$ cat src/rtl/conv_mac_rr_sched.sv
// Round-robin scheduler that shares one saturating MAC between N requesters.
// A requester holds the grant for a whole burst; the ReLU result is returned to that requester only.
module conv_mac_rr_sched #(
  parameter int N  = 2,
  parameter int T  = 11,
  localparam int NB = (N > 1) ? $clog2(N) : 1
) (
  input  logic            clk,
  input  logic            reset,
  input  logic [N*T-1:0]  x_data,
  input  logic [N*T-1:0]  f_data,
  input  logic [N-1:0]    req_valid,
  input  logic [N-1:0]    req_last,
  output logic [N-1:0]    req_ready,
  output logic [T-1:0]    y_data,
  output logic [N-1:0]    y_valid,
  input  logic [N-1:0]    y_ready,
  output logic [NB-1:0]   grant_id,
  output logic            busy
);

  typedef enum logic [1:0] {IDLE, STREAM, DRAIN, OUTPUT} state_t;

  localparam logic signed [T-1:0]   SMAX = {1'b0, {(T-1){1'b1}}};
  localparam logic signed [T-1:0]   SMIN = {1'b1, {(T-1){1'b0}}};
  localparam logic signed [2*T-1:0] PMAX = {{(T+1){1'b0}}, {(T-1){1'b1}}};
  localparam logic signed [2*T-1:0] PMIN = {{(T+1){1'b1}}, {(T-1){1'b0}}};
  localparam logic signed [T:0]     AMAX = {2'b00, {(T-1){1'b1}}};
  localparam logic signed [T:0]     AMIN = {2'b11, {(T-1){1'b0}}};

  state_t                state;
  logic [NB-1:0]         rr;
  logic signed [T-1:0]   acc, preg;
  logic                  hit;
  logic [NB-1:0]         hit_idx, rr_nxt;
  logic [N-1:0]          hit_oh, gnt_oh;
  logic signed [T-1:0]   xs, fs, p_sat, acc_nxt;
  logic signed [2*T-1:0] prod;
  logic signed [T:0]     sum;
  logic                  beat_acc, out_ack;

  // First valid requester at or after the rr pointer, wrapping modulo N.
  always_comb begin
    hit     = 1'b0;
    hit_idx = '0;
    for (int k = 0; k < N; k++) begin
      if (!hit && req_valid[(int'(rr) + k) % N]) begin
        hit     = 1'b1;
        hit_idx = NB'((int'(rr) + k) % N);
      end
    end
  end

  always_comb begin
    for (int i = 0; i < N; i++) begin
      hit_oh[i] = (NB'(i) == hit_idx);
      gnt_oh[i] = (NB'(i) == grant_id);
    end
  end

  assign xs   = x_data[int'(grant_id)*T +: T];
  assign fs   = f_data[int'(grant_id)*T +: T];
  assign prod = $signed({{T{xs[T-1]}}, xs}) * $signed({{T{fs[T-1]}}, fs});
  assign sum  = $signed({acc[T-1], acc}) + $signed({preg[T-1], preg});

  always_comb begin
    if (prod > PMAX)      p_sat = SMAX;
    else if (prod < PMIN) p_sat = SMIN;
    else                  p_sat = prod[T-1:0];
    if (sum > AMAX)       acc_nxt = SMAX;
    else if (sum < AMIN)  acc_nxt = SMIN;
    else                  acc_nxt = sum[T-1:0];
  end

  assign beat_acc = (state == STREAM) && req_valid[grant_id] && req_ready[grant_id];
  assign out_ack  = (state == OUTPUT) && y_ready[grant_id];
  assign rr_nxt   = (grant_id == NB'(N-1)) ? '0 : grant_id + 1'b1;

  always_ff @(posedge clk or posedge reset) begin
    if (reset) begin
      state     <= IDLE;
      rr        <= '0;
      acc       <= '0;
      preg      <= '0;
      req_ready <= '0;
      y_valid   <= '0;
      y_data    <= '0;
      grant_id  <= '0;
      busy      <= 1'b0;
    end else begin
      case (state)
        IDLE: if (hit) begin
          grant_id  <= hit_idx;
          req_ready <= hit_oh;
          busy      <= 1'b1;
          state     <= STREAM;
        end
        STREAM: begin
          // Bubbles load zero into preg, so the accumulate stage runs every cycle.
          acc  <= acc_nxt;
          preg <= beat_acc ? p_sat : '0;
          if (beat_acc && req_last[grant_id]) begin
            req_ready <= '0;
            state     <= DRAIN;
          end
        end
        DRAIN: begin
          acc     <= acc_nxt;
          preg    <= '0;
          y_data  <= acc_nxt[T-1] ? '0 : acc_nxt;
          y_valid <= gnt_oh;
          state   <= OUTPUT;
        end
        OUTPUT: if (out_ack) begin
          y_valid <= '0;
          acc     <= '0;
          preg    <= '0;
          rr      <= rr_nxt;
          busy    <= 1'b0;
          state   <= IDLE;
        end
        default: state <= IDLE;
      endcase
    end
  end

endmodule
$ cat config.mk
export PLATFORM = asap7
export DESIGN_NAME = conv_mac_rr_sched
export DESIGN_NICKNAME = d
export VERILOG_FILES = /design/src/rtl/conv_mac_rr_sched.sv
export SDC_FILE = /design/constraint.sdc
export NUM_CORES = 1
export LEC_CHECK = 0
export ABC_CLOCK_PERIOD_IN_PS = 2630
export BUFFER_PORTS_ARGS = -buffer_cell BUFx4_ASAP7_75t_R
export CAP_MARGIN = 25
export CELL_PAD_IN_SITES_DETAIL_PLACEMENT = 0
export CELL_PAD_IN_SITES_GLOBAL_PLACEMENT = 1
export CORE_MARGIN = 2
export CORE_UTILIZATION = 53
export CORNER = TC
export CTS_CLUSTER_SIZE = 24
export DETAILED_ROUTE_END_ITERATION = 8
export HOLD_SLACK_MARGIN = 3.0
export PLACE_DENSITY_LB_ADDON = 0.1
export SLEW_MARGIN = 40
export SYNTH_ARGS = -nofsm -noshare
export SYNTH_HDL_FRONTEND = slang
export SYNTH_SLANG_ARGS = --single-unit
$ cat constraint.sdc
# times in ps, capacitances in fF
create_clock -name clk -period 2630 [get_ports clk]
set_clock_uncertainty 10 [all_clocks]
set_input_delay 263 -clock clk [delete_from_list [all_inputs] [get_ports clk]]
set_output_delay 263 -clock clk [all_outputs]
set_load 0.5 [all_outputs]
==> qor.yml, run 1 <==
outcome: "complete, no violations"
worstRegToRegCells: 18
netlist-cell-type-count: 45
layout-drive-gt1-share: 0.3963
rows: 53
first_global_vias: 7179
globalRoute.totalOverflow: 0
viasPerCell: 6.968
timing.setup.critical_path_class: "input pin to flop"
finalSetupViolations: 0
start_util: 0.5441
ys.warnings.count: 1
worst_skew_pair.late_latency_ps: 58
top_level_ports: 69
post-dp-hpwl_mm: 1.900
period_needed_ps: 1181
max-clock-path-buffers: 2
die-height_microns: 18.64
tritoncts: "built"
worstPathCellList: "BUFx4 -> AND2x2 -> AO21x1 -> XOR2x2 -> XOR2x2 -> AND2x2 -> FAx1 -> FAx1 -> INVx1 -> FAx1 -> FAx1 -> XOR2x2 -> AND4x1 -> AO21x1 -> OR2x2 -> AO21x1 -> OA211x2 -> AO32x1 -> AO221x1"
cpMostUsedCell: "FAx1_ASAP7_75t_R"
count_of_mapped_cells_out_of_synthesis: 947
leading_cell_type_in_the_layout_fill_and_taps_excluded: "INVx1_ASAP7_75t_R"
worst_path_dominant_cell_family: "adder cells"
worstHoldPathCells: 1
cpPeakStageDelay_ps: 138
cap_viol_max_count: 0
die_area_sq_um: 347.3
cts.reportedPaths.clkPinSlew_ps: 25
slew_headroom: 0.4677
setup_tns_ps: 0
drt-wirelength-per-cell_microns: 1.981
fill_cells: 1230
worstSetupStartpointType: "input pin"
area_growth_pct: 8.850
num_vias: 7895
crit_path_top_delay_cell: "FAx1_ASAP7_75t_R"
netlist_area_sq_um: 113.5
insertedDiodeCount: 0
hp-class: "flop to flop"
synth-async-reset-ratio: 1.000
clock_tree.root_cell: "BUFx4_ASAP7_75t_R"
grt.total_usage: 0.07925
final_worst_path_period_share: 0.4490
synthesis.area_per_instance_sq_um: 0.1199
final_wirelength_mm: 2.244
critical_path_buf_inv_count: 2
critical_path_required_ps: 2660
logic_depth_of_the_worst_setup_path_including_buffers: 19
cts_setup_buffers: 0
finalMaxSlewViolations: 0
cts_max_level: 2
clock-sinks: 41
grt_start_max_net_pins: 42
slew_at_the_pin_closest_to_its_max_slew_limit_ps: 170.3
nets: 1183
port_buffers: 67
ctsHoldBuffers: 0
arrival_ps: 1211
post_cts_resized: 0
synth_sequential_area_ratio: 0.1369
grt_pass1_wl_mm: 3.663
critical_path_peak_fanout: 13
place_congestion: 0.5636
most-common-layout-cells: "INVx1_ASAP7_75t_R (170), AND2x2_ASAP7_75t_R (135), FAx1_ASAP7_75t_R (105)"
hold_viol: 0
postRouteAntennaNets: 0
drt_pre_antenna_iters: 3
numCtsBuffers: 5
remaining_drc_errors: 0
worst_setup_path_end_kind: "flop"
ys_seq_elements: 41
die_w_microns: 18.64
yosys_most_used_dff: "DFFASRHQNx1_ASAP7_75t_R"
first_iter_violations: 184
design.core.area_sq_um: 208.6
max_freq_mhz: 846.9
grt_setup_unrepaired: "false"
## cell families (layout without fill, tap and decap cells)
logic type,after synthesis,in the layout,share of synthesized area
DFF,41,41,0.1369
AOI/OAI and AO/OA,180,180,0.1920
and+or+nand+nor,296,296,0.2362
other,2,42,0.0007706
adders and majority gates,131,131,0.2189
xor gates and xnor gates,85,85,0.1202
buffers and inverters,212,252,0.09504
## stage by stage
step / worst slack (ps) / hold slack, ps / instance area (sq um) / std cells / util
final: 1449 / 45.60 / 123.6 / 1133 / 0.5922
after global routing: 1412 / 47.43 / 123.6 / 1133 / 0.5922
after CTS: 1455 / 45.81 / 123.3 / 1131 / 0.5908
after detailed placement: 1390 / 46.67 / 122.3 / 1123 / 0.5861
after global placement: 1402 / 46.42 / 122.0 / 1121 / 0.5850
after floorplan: 1513 / 44.76 / 115.3 / 987 / -
## area by class of cell
cell class,instances,area [sq um],share of cell area
Sequential cell,41,15.54,0.1258
Multi-Input combinational cell,692,87.10,0.7049
Inverter,172,7.552,0.06112
Timing Repair Buffer,72,7.450,0.06029
Tap cell,106,3.091,0.02501
Clock buffer,7,0.8894,0.007198
Clock inverter,1,0.1021,0.0008260
Tie cell,42,1.837,0.01487
## sequential cells by signal, summed over array words and instances (netlist names)
| signal | flops |
|---|---|
| y_data | 10 |
| state | 2 |
| grant_id | 1 |
| rr | 1 |
| preg | 11 |
| y_valid | 2 |
| acc | 11 |
| busy | 1 |
| req_ready | 2 |
## cells in the mapped netlist (2+ instances only)
cell                     number  area [sq um]
BUFx6f_ASAP7_75t_R            3        0.4374
AOI211x1_ASAP7_75t_R          3        0.5249
OA211x2_ASAP7_75t_R           7        0.8165
AO31x2_ASAP7_75t_R            5         1.166
INVx2_ASAP7_75t_R             2        0.1166
AO221x1_ASAP7_75t_R          11         1.604
NAND2x1_ASAP7_75t_R          38         3.324
AOI21x1_ASAP7_75t_R          15         1.750
AO21x2_ASAP7_75t_R            2        0.2041
AOI22x1_ASAP7_75t_R           2        0.2916
OA22x2_ASAP7_75t_R            4        0.5832
OR3x1_ASAP7_75t_R            15         1.312
AND2x2_ASAP7_75t_R          135         11.81
MAJx2_ASAP7_75t_R            26         3.412
OA21x2_ASAP7_75t_R           25         2.552
OAI22x1_ASAP7_75t_R          19         2.770
BUFx4f_ASAP7_75t_R            2        0.2333
OA31x2_ASAP7_75t_R            2        0.4374
NOR2x1_ASAP7_75t_R           35         3.062
AO22x1_ASAP7_75t_R            4        0.5249
OR2x2_ASAP7_75t_R            25         2.187
AND2x4_ASAP7_75t_R            2        0.2916
DFFASRHQNx1_ASAP7_75t_R      41         15.54
INVx1_ASAP7_75t_R           170         7.436
BUFx2_ASAP7_75t_R            34         2.479
NAND3x1_ASAP7_75t_R           4        0.6415
XOR2x2_ASAP7_75t_R           36         5.774
AND5x1_ASAP7_75t_R            4        0.4666
AO21x1_ASAP7_75t_R           55         4.811
OAI21x1_ASAP7_75t_R          12         1.400
AO211x2_ASAP7_75t_R           6         1.400
AND4x1_ASAP7_75t_R            4        0.4082
OR4x1_ASAP7_75t_R             3        0.3062
AO32x1_ASAP7_75t_R            7        0.8165
XNOR2x2_ASAP7_75t_R          48         7.698
AND3x1_ASAP7_75t_R           26         2.274
NOR3x1_ASAP7_75t_R            3        0.4811
FAx1_ASAP7_75t_R            105         21.43
## path summary, 6_finish.rpt
kind,start,endpoint,slack [ps]
min,acc[4]$_DFFE_PP0P_,acc[4]$_DFFE_PP0P_,46
min reg2reg,acc[4]$_DFFE_PP0P_,acc[4]$_DFFE_PP0P_,46
max in group asynchronous,reset,preg[8]$_DFFE_PP0P_,2331
min in group asynchronous,reset,req_ready[0]$_DFFE_PP0P_,233
max reg2reg,grant_id$_DFFE_PP0P_,preg[3]$_DFFE_PP0P_,1509
max,f_data[2],preg[3]$_DFFE_PP0P_,1449
## layer usage
| metal | track usage | vias to the layer above | wire, microns | part of all wire |
|---|---|---|---|---|
| M1 | - | 2913 | - | - |
| M2 | 0.2147 | 4519 | 975 | 0.43 |
| M3 | 0.1383 | 437 | 978 | 0.44 |
| M4 | 0.02907 | 26 | 272 | 0.12 |
| M5 | 0.006604 | 0 | 17 | 0.0076 |
| M6 | 0 | 0 | 0 | 0 |
| M7 | 0 | - | 0 | 0 |
## worst reg2reg max path, delay by kind of cell (launching register included)
kind	cells	stage delay (ps)
adders and majority gates	4	436
DFF	1	90
xor gates and xnor gates	3	136
and+or+nand+nor	3	97
AOI/OAI and AO/OA	6	231
buffers and inverters	2	105
Power of run 1 is not shown: default switching activity piles up to over one toggle a cycle in this logic, so the estimate is an artifact.
==> run 2: changes to the inputs <==
Settings changed: ABC_CLOCK_PERIOD_IN_PS 2630 to 1140, CORE_UTILIZATION 53 to 49.
Clock period 2630 ps to 1140 ps, I/O delays scaled along.
==> run 2 against run 1 <==
Effect of this change:
- wire length grew 1.8%
- largest cell class unchanged
- critical path depth grew 2
- sequential cell count is the same
- non-clock buffer count grew 2
- register-to-register slack lost 1400 ps
- critical path type is now flop to flop
==> qor.yml, run 2 (synthesis results as in run 1) <==
hp-class: "flop to flop"
drt_pre_antenna_iters: 4  # +1
die-height_microns: 19.22  # +3.1%
arrival_ps: 1111  # -100 ps
worstSetupStartpointType: "flop"
slew_at_the_pin_closest_to_its_max_slew_limit_ps: 171.7  # +1.399 ps
cpPeakStageDelay_ps: 137  # about the same
tritoncts: "built"
first_global_vias: 7139  # -0.56%
post_cts_resized: 0  # unchanged
finalSetupViolations: 0  # unchanged
cap_viol_max_count: 0  # unchanged
reg.largest.list: "acc x11, preg x11, y_data x10"
cpMostUsedCell: "FAx1_ASAP7_75t_R"
rows: 55  # +3.8%
min_from: "y_data[6]$_DFFE_PP0P_"
grt_setup_unrepaired: "false"
slew_headroom: 0.4633  # -0.004371
r2r_start: "grant_id$_DFFE_PP0P_"
hold_viol: 0  # unchanged
layout-drive-gt1-share: 0.3975  # +0.001173
drt-wirelength-per-cell_microns: 2.006  # +1.3%
die_w_microns: 19.22  # +3.1%
viasPerCell: 6.865  # -1.5%
postPlaceCellArea_sq_um: 122.5  # +0.19%
postRouteAntennaNets: 0  # unchanged
worst_setup_path_end_kind: "flop"
final.hold.worst_slack_ps: 45.36  # -0.2340 ps
die_area_sq_um: 369.4  # +6.4%
top_level_ports: 69  # unchanged
insertedDiodeCount: 0  # unchanged
max_freq_mhz: 926.5
cts.reportedPaths.clkPinSlew_ps: 25  # about the same
clock-sinks: 41  # unchanged
globalRoute.totalOverflow: 0  # unchanged
final_worst_path_period_share: 0.9468
crit_path_top_delay_cell: "FAx1_ASAP7_75t_R"
num_vias: 7819  # -0.96%
stdcell_area_sq_um: 123.8  # +0.15%
final_wirelength_mm: 2.285  # +1.8%
post-dp-hpwl_mm: 1.934  # +1.8%
outcome: "complete, no violations"
design.core.area_sq_um: 224.5  # +7.6%
port_buffers: 67  # unchanged
place_congestion: 0.5650  # +0.25%
critical_path_peak_fanout: 31  # +18
grt.total_usage: 0.07588  # -0.003377
ctsHoldBuffers: 0  # unchanged
numCtsBuffers: 5  # unchanged
period_needed_ps: 1079
critical_path_required_ps: 1172  # -1488 ps
most-common-layout-cells: "INVx1_ASAP7_75t_R (170), AND2x2_ASAP7_75t_R (135), FAx1_ASAP7_75t_R (105)"
grt_start_max_net_pins: 42  # unchanged
nets: 1185  # +0.17%
worstPathCellList: "BUFx3 -> AND2x2 -> AO21x1 -> XOR2x2 -> XOR2x2 -> AND2x2 -> FAx1 -> INVx1 -> FAx1 -> INVx1 -> FAx1 -> INVx1 -> FAx1 -> XOR2x2 -> NAND2x1 -> AND2x2 -> OA211x2 -> OR5x2 -> NAND2x1 -> AO32x1 -> AO221x1"
crit_path_start: "grant_id$_DFFE_PP0P_"
first_iter_violations: 253  # +38%
cts_setup_buffers: 0  # unchanged
area_growth_pct: 9.016
leading_cell_type_in_the_layout_fill_and_taps_excluded: "INVx1_ASAP7_75t_R"
timing.setup.critical_path_class: "flop to flop"
post_layout_cell_count: 1139  # +0.53%
worst_skew_pair.late_latency_ps: 58  # about the same
remaining_drc_errors: 0  # unchanged
grt_pass1_wl_mm: 3.707  # +1.2%
placed_cells: 1129  # +0.53%
clock_tree.root_cell: "BUFx4_ASAP7_75t_R"
cts_max_level: 2  # unchanged
finalMaxSlewViolations: 0  # unchanged
max-clock-path-buffers: 2  # unchanged
start_util: 0.5056  # -0.03851
setup_tns_ps: 0  # unchanged
-- run 2: changes by cell type in the layout (fill, tap and decap cells not counted) --
cell                change
BUFx6f_ASAP7_75t_R      -1
BUFx10_ASAP7_75t_R      -1
INVx6_ASAP7_75t_R       +1
INVx5_ASAP7_75t_R       -1
BUFx4f_ASAP7_75t_R      -1
BUFx8_ASAP7_75t_R       +1
BUFx3_ASAP7_75t_R       +4
-- run 2: metrics by stage --
stage                     worst slack [ps]    util
after floorplan                      108.1       -
after global placement               55.31  0.5456
after detailed placement             38.61  0.5456
after CTS                            55.97  0.5500
after global routing                 10.52  0.5512
final                                60.65  0.5512
-- run 2: final timing paths --
| check | endpoint | slack, ps | cells after the start |
|---|---|---|---|
| setup / recovery | preg[3]$_DFFE_PP0P_ | 61 | 21 |
| hold / removal | y_data[6]$_DFFE_PP0P_ | 45 | 1 |
| setup reg to reg | preg[3]$_DFFE_PP0P_ | 61 | 21 |
| hold reg to reg | y_data[6]$_DFFE_PP0P_ | 45 | 1 |
| max in group asynchronous | y_data[5]$_DFFE_PP0P_ | 992 | 3 |
| min in group asynchronous | req_ready[1]$_DFFE_PP0P_ | 84 | 3 |
-- run 2: layout make-up --
type | instances | area (sq um)
tie cells | 42 | 1.837
clock buffers | 7 | 0.8602
repair buffers | 74 | 7.538
clock inverters | 1 | 0.1166
fillers | 1282 | 100.8
multi-input cells | 692 | 87.10
well taps | 110 | 3.208
flip-flops and latches | 41 | 15.54
inverters | 172 | 7.552
-- run 2: metal layers --
layer	track usage	routed length (microns)	up-vias
M7	0	0	-
M6	0	0	0
M5	0.006852	17	0
M4	0.02953	277	24
M3	0.1351	1009	453
M2	0.2002	981	4429
M1	-	-	2913
-- run 2: worst max-delay path: cells and delay by family (launching register included) --
| kind | cells | cell delay, ps |
|---|---|---|
| flops | 1 | 67 |
| xor+xnor | 3 | 141 |
| buf+inv | 4 | 134 |
| simple gates | 6 | 190 |
| compound gates | 4 | 179 |
| fa+ha+maj | 4 | 331 |
Power of run 2 is left out for the same reason.
==> run 3: changes to the inputs <==
==> constraint.sdc (replaced) <==
# times in ps, capacitances in fF
create_clock -name clk -period 1140 [get_ports clk]
set_clock_uncertainty 10 [all_clocks]
set_input_delay 228 -clock clk [delete_from_list [all_inputs] [get_ports clk]]
set_output_delay 228 -clock clk [all_outputs]
set_load 0.5 [all_outputs]
==> run 3 against run 2 <==
Effect of this change:
- sequential share of layout area down 0.20 points
- maximum frequency is 2.2% lower
- register-to-register slack better by 20 ps
- non-clock buffer count is 24 higher
- global-route usage about the same
- sequential cell count did not move
- wire length rose by 0.74%
- first-iteration DRC count is 13% lower
- worst setup slack got worse by 24 ps
- die area unchanged
- critical path depth did not move
==> qor.yml, run 3 (synthesis results as in run 1) <==
max_freq_mhz: 906.5  # -2.2%
cts.reportedPaths.clkPinSlew_ps: 27  # +2 ps
finalMaxSlewViolations: 0  # unchanged
final_worst_path_period_share: 0.9677  # +0.02091
worst_skew_pair.late_latency_ps: 58  # about the same
viasPerCell: 6.858  # about the same
drt-wirelength-per-cell_microns: 1.979  # -1.3%
period_needed_ps: 1103  # +23.84 ps
tritoncts: "built"
ctsHoldBuffers: 0  # unchanged
drt_pre_antenna_iters: 4  # unchanged
grt.total_usage: 0.07587  # about the same
clock-sinks: 41  # unchanged
worst_path_dominant_cell_family: "adder cells"
critical_path_peak_fanout: 10  # -68%
top_level_ports: 69  # unchanged
port_buffers: 67  # unchanged
outcome: "complete, no violations"
area_growth_pct: 10.81
numCtsBuffers: 5  # unchanged
cpPeakStageDelay_ps: 136  # about the same
postRouteAntennaNets: 0  # unchanged
worstHoldPathCells: 1  # unchanged
cts_max_level: 2  # unchanged
worstSetupStartpointType: "input pin"
route.m4.wl_microns: 249  # -10%
design.core.area_sq_um: 224.5  # unchanged
insertedDiodeCount: 0  # unchanged
reg.largest.list: "acc x11, preg x11, y_data x10"
logic_depth_of_the_worst_setup_path_including_buffers: 21  # unchanged
place_congestion: 0.5831  # +3.2%
grt_start_max_net_pins: 42  # unchanged
remaining_drc_errors: 0  # unchanged
rows: 55  # unchanged
leading_cell_type_in_the_layout_fill_and_taps_excluded: "INVx1_ASAP7_75t_R"
post-dp-hpwl_mm: 2.000  # +3.4%
critical_path_required_ps: 1170  # about the same
hold_viol: 0  # unchanged
grt_pass1_wl_mm: 3.718  # +0.30%
post_cts_resized: 0  # unchanged
globalRoute.totalOverflow: 0  # unchanged
worstRegToRegCells: 22  # +4.8%
critical_path_buf_inv_count: 4  # unchanged
wl_m2_microns: 990  # +0.92%
regToRegSetupSlack_ps: 81  # +20 ps
worstPathCellList: "BUFx4 -> AND2x2 -> AO21x1 -> XOR2x2 -> XOR2x2 -> AND2x2 -> FAx1 -> INVx1 -> FAx1 -> INVx1 -> FAx1 -> INVx1 -> FAx1 -> XOR2x2 -> NAND2x1 -> AND2x2 -> OA211x2 -> OR5x2 -> NAND2x1 -> AO32x1 -> AO221x1"
max-clock-path-buffers: 2  # unchanged
die_w_microns: 19.22  # unchanged
layout-drive-gt1-share: 0.4112  # +0.01373
final_util: 0.5603  # +0.009091
postPlaceCellArea_sq_um: 124.7  # +1.8%
worst_setup_path_end_kind: "flop"
slew_headroom: 0.4335  # -0.02983
start_util: 0.5056  # unchanged
die_area_sq_um: 369.4  # unchanged
cap_viol_max_count: 0  # unchanged
arrival_ps: 1134  # +23 ps
final_wirelength_mm: 2.302  # +0.74%
nets: 1209  # +2.0%
cts_setup_buffers: 0  # unchanged
grt_setup_unrepaired: "false"
cpMostUsedCell: "FAx1_ASAP7_75t_R"
die-height_microns: 19.22  # unchanged
hp-class: "flop to flop"
most-common-layout-cells: "INVx1_ASAP7_75t_R (170), AND2x2_ASAP7_75t_R (135), FAx1_ASAP7_75t_R (105)"
timing.setup.critical_path_class: "input pin to flop"
first_global_vias: 7250  # +1.6%
crit_path_top_delay_cell: "FAx1_ASAP7_75t_R"
first_iter_violations: 220  # -13%
detailroute.wirelength.m3_mm: 1.046  # +3.7%
finalSetupViolations: 0  # unchanged
stdcell_area_sq_um: 125.8  # +1.6%
slew_at_the_pin_closest_to_its_max_slew_limit_ps: 181.3  # +9.545 ps
clock_tree.root_cell: "BUFx4_ASAP7_75t_R"
num_vias: 7976  # +2.0%
-- run 3: cell count changes in the layout (fill, tap and decap cells not counted) --
cell,delta
INVx3_ASAP7_75t_R,+2
BUFx3_ASAP7_75t_R,+22
BUFx4f_ASAP7_75t_R,-1
BUFx6f_ASAP7_75t_R,+3
BUFx8_ASAP7_75t_R,-2
-- run 3: final cells by class --
cell class	instances	area [sq um]
fill	1285	98.74
multi-input combinational	692	87.10
sequential	41	15.54
timing repair buffer	98	9.783
inverter	172	7.552
tap	110	3.208
tie	42	1.837
clock buffer	5	0.5103
clock inverter	3	0.2624
-- run 3: per-stage QoR --
stage	setup WS, ps	hold slack [ps]	cells	setup TNS (ps)
2_1_floorplan	58.09	44.76	987	0
3_3_place_gp	-20.02	46.33	1153	-182.3
3_5_place_dp	-30.33	46.91	1153	-257.8
4_1_cts	36.49	45.74	1161	0
5_1_grt	3.823	46.80	1163	0
6_report	36.81	45.30	1163	0
-- run 3: final timing paths --
path,start,endpoint
worst max-delay path,f_data[3],preg[1]$_DFFE_PP0P_
max in group asynchronous,reset,acc[8]$_DFFE_PP0P_
worst max register to register,grant_id$_DFFE_PP0P_,preg[1]$_DFFE_PP0P_
worst min-delay path,req_ready[0]$_DFFE_PP0P_,req_ready[0]$_DFFE_PP0P_
worst min register to register,req_ready[0]$_DFFE_PP0P_,req_ready[0]$_DFFE_PP0P_
min in group asynchronous,reset,rr$_DFFE_PP0P_
-- run 3: per-layer routing --
layer	vias up	share of wire	global-route usage
M1	2961	-	-
M2	4638	0.43	0.1937
M3	345	0.45	0.1394
M4	32	0.11	0.03249
M5	0	0.0070	0.005438
M6	0	0	0
M7	-	0	0
Power of run 3 is left out for the same reason.
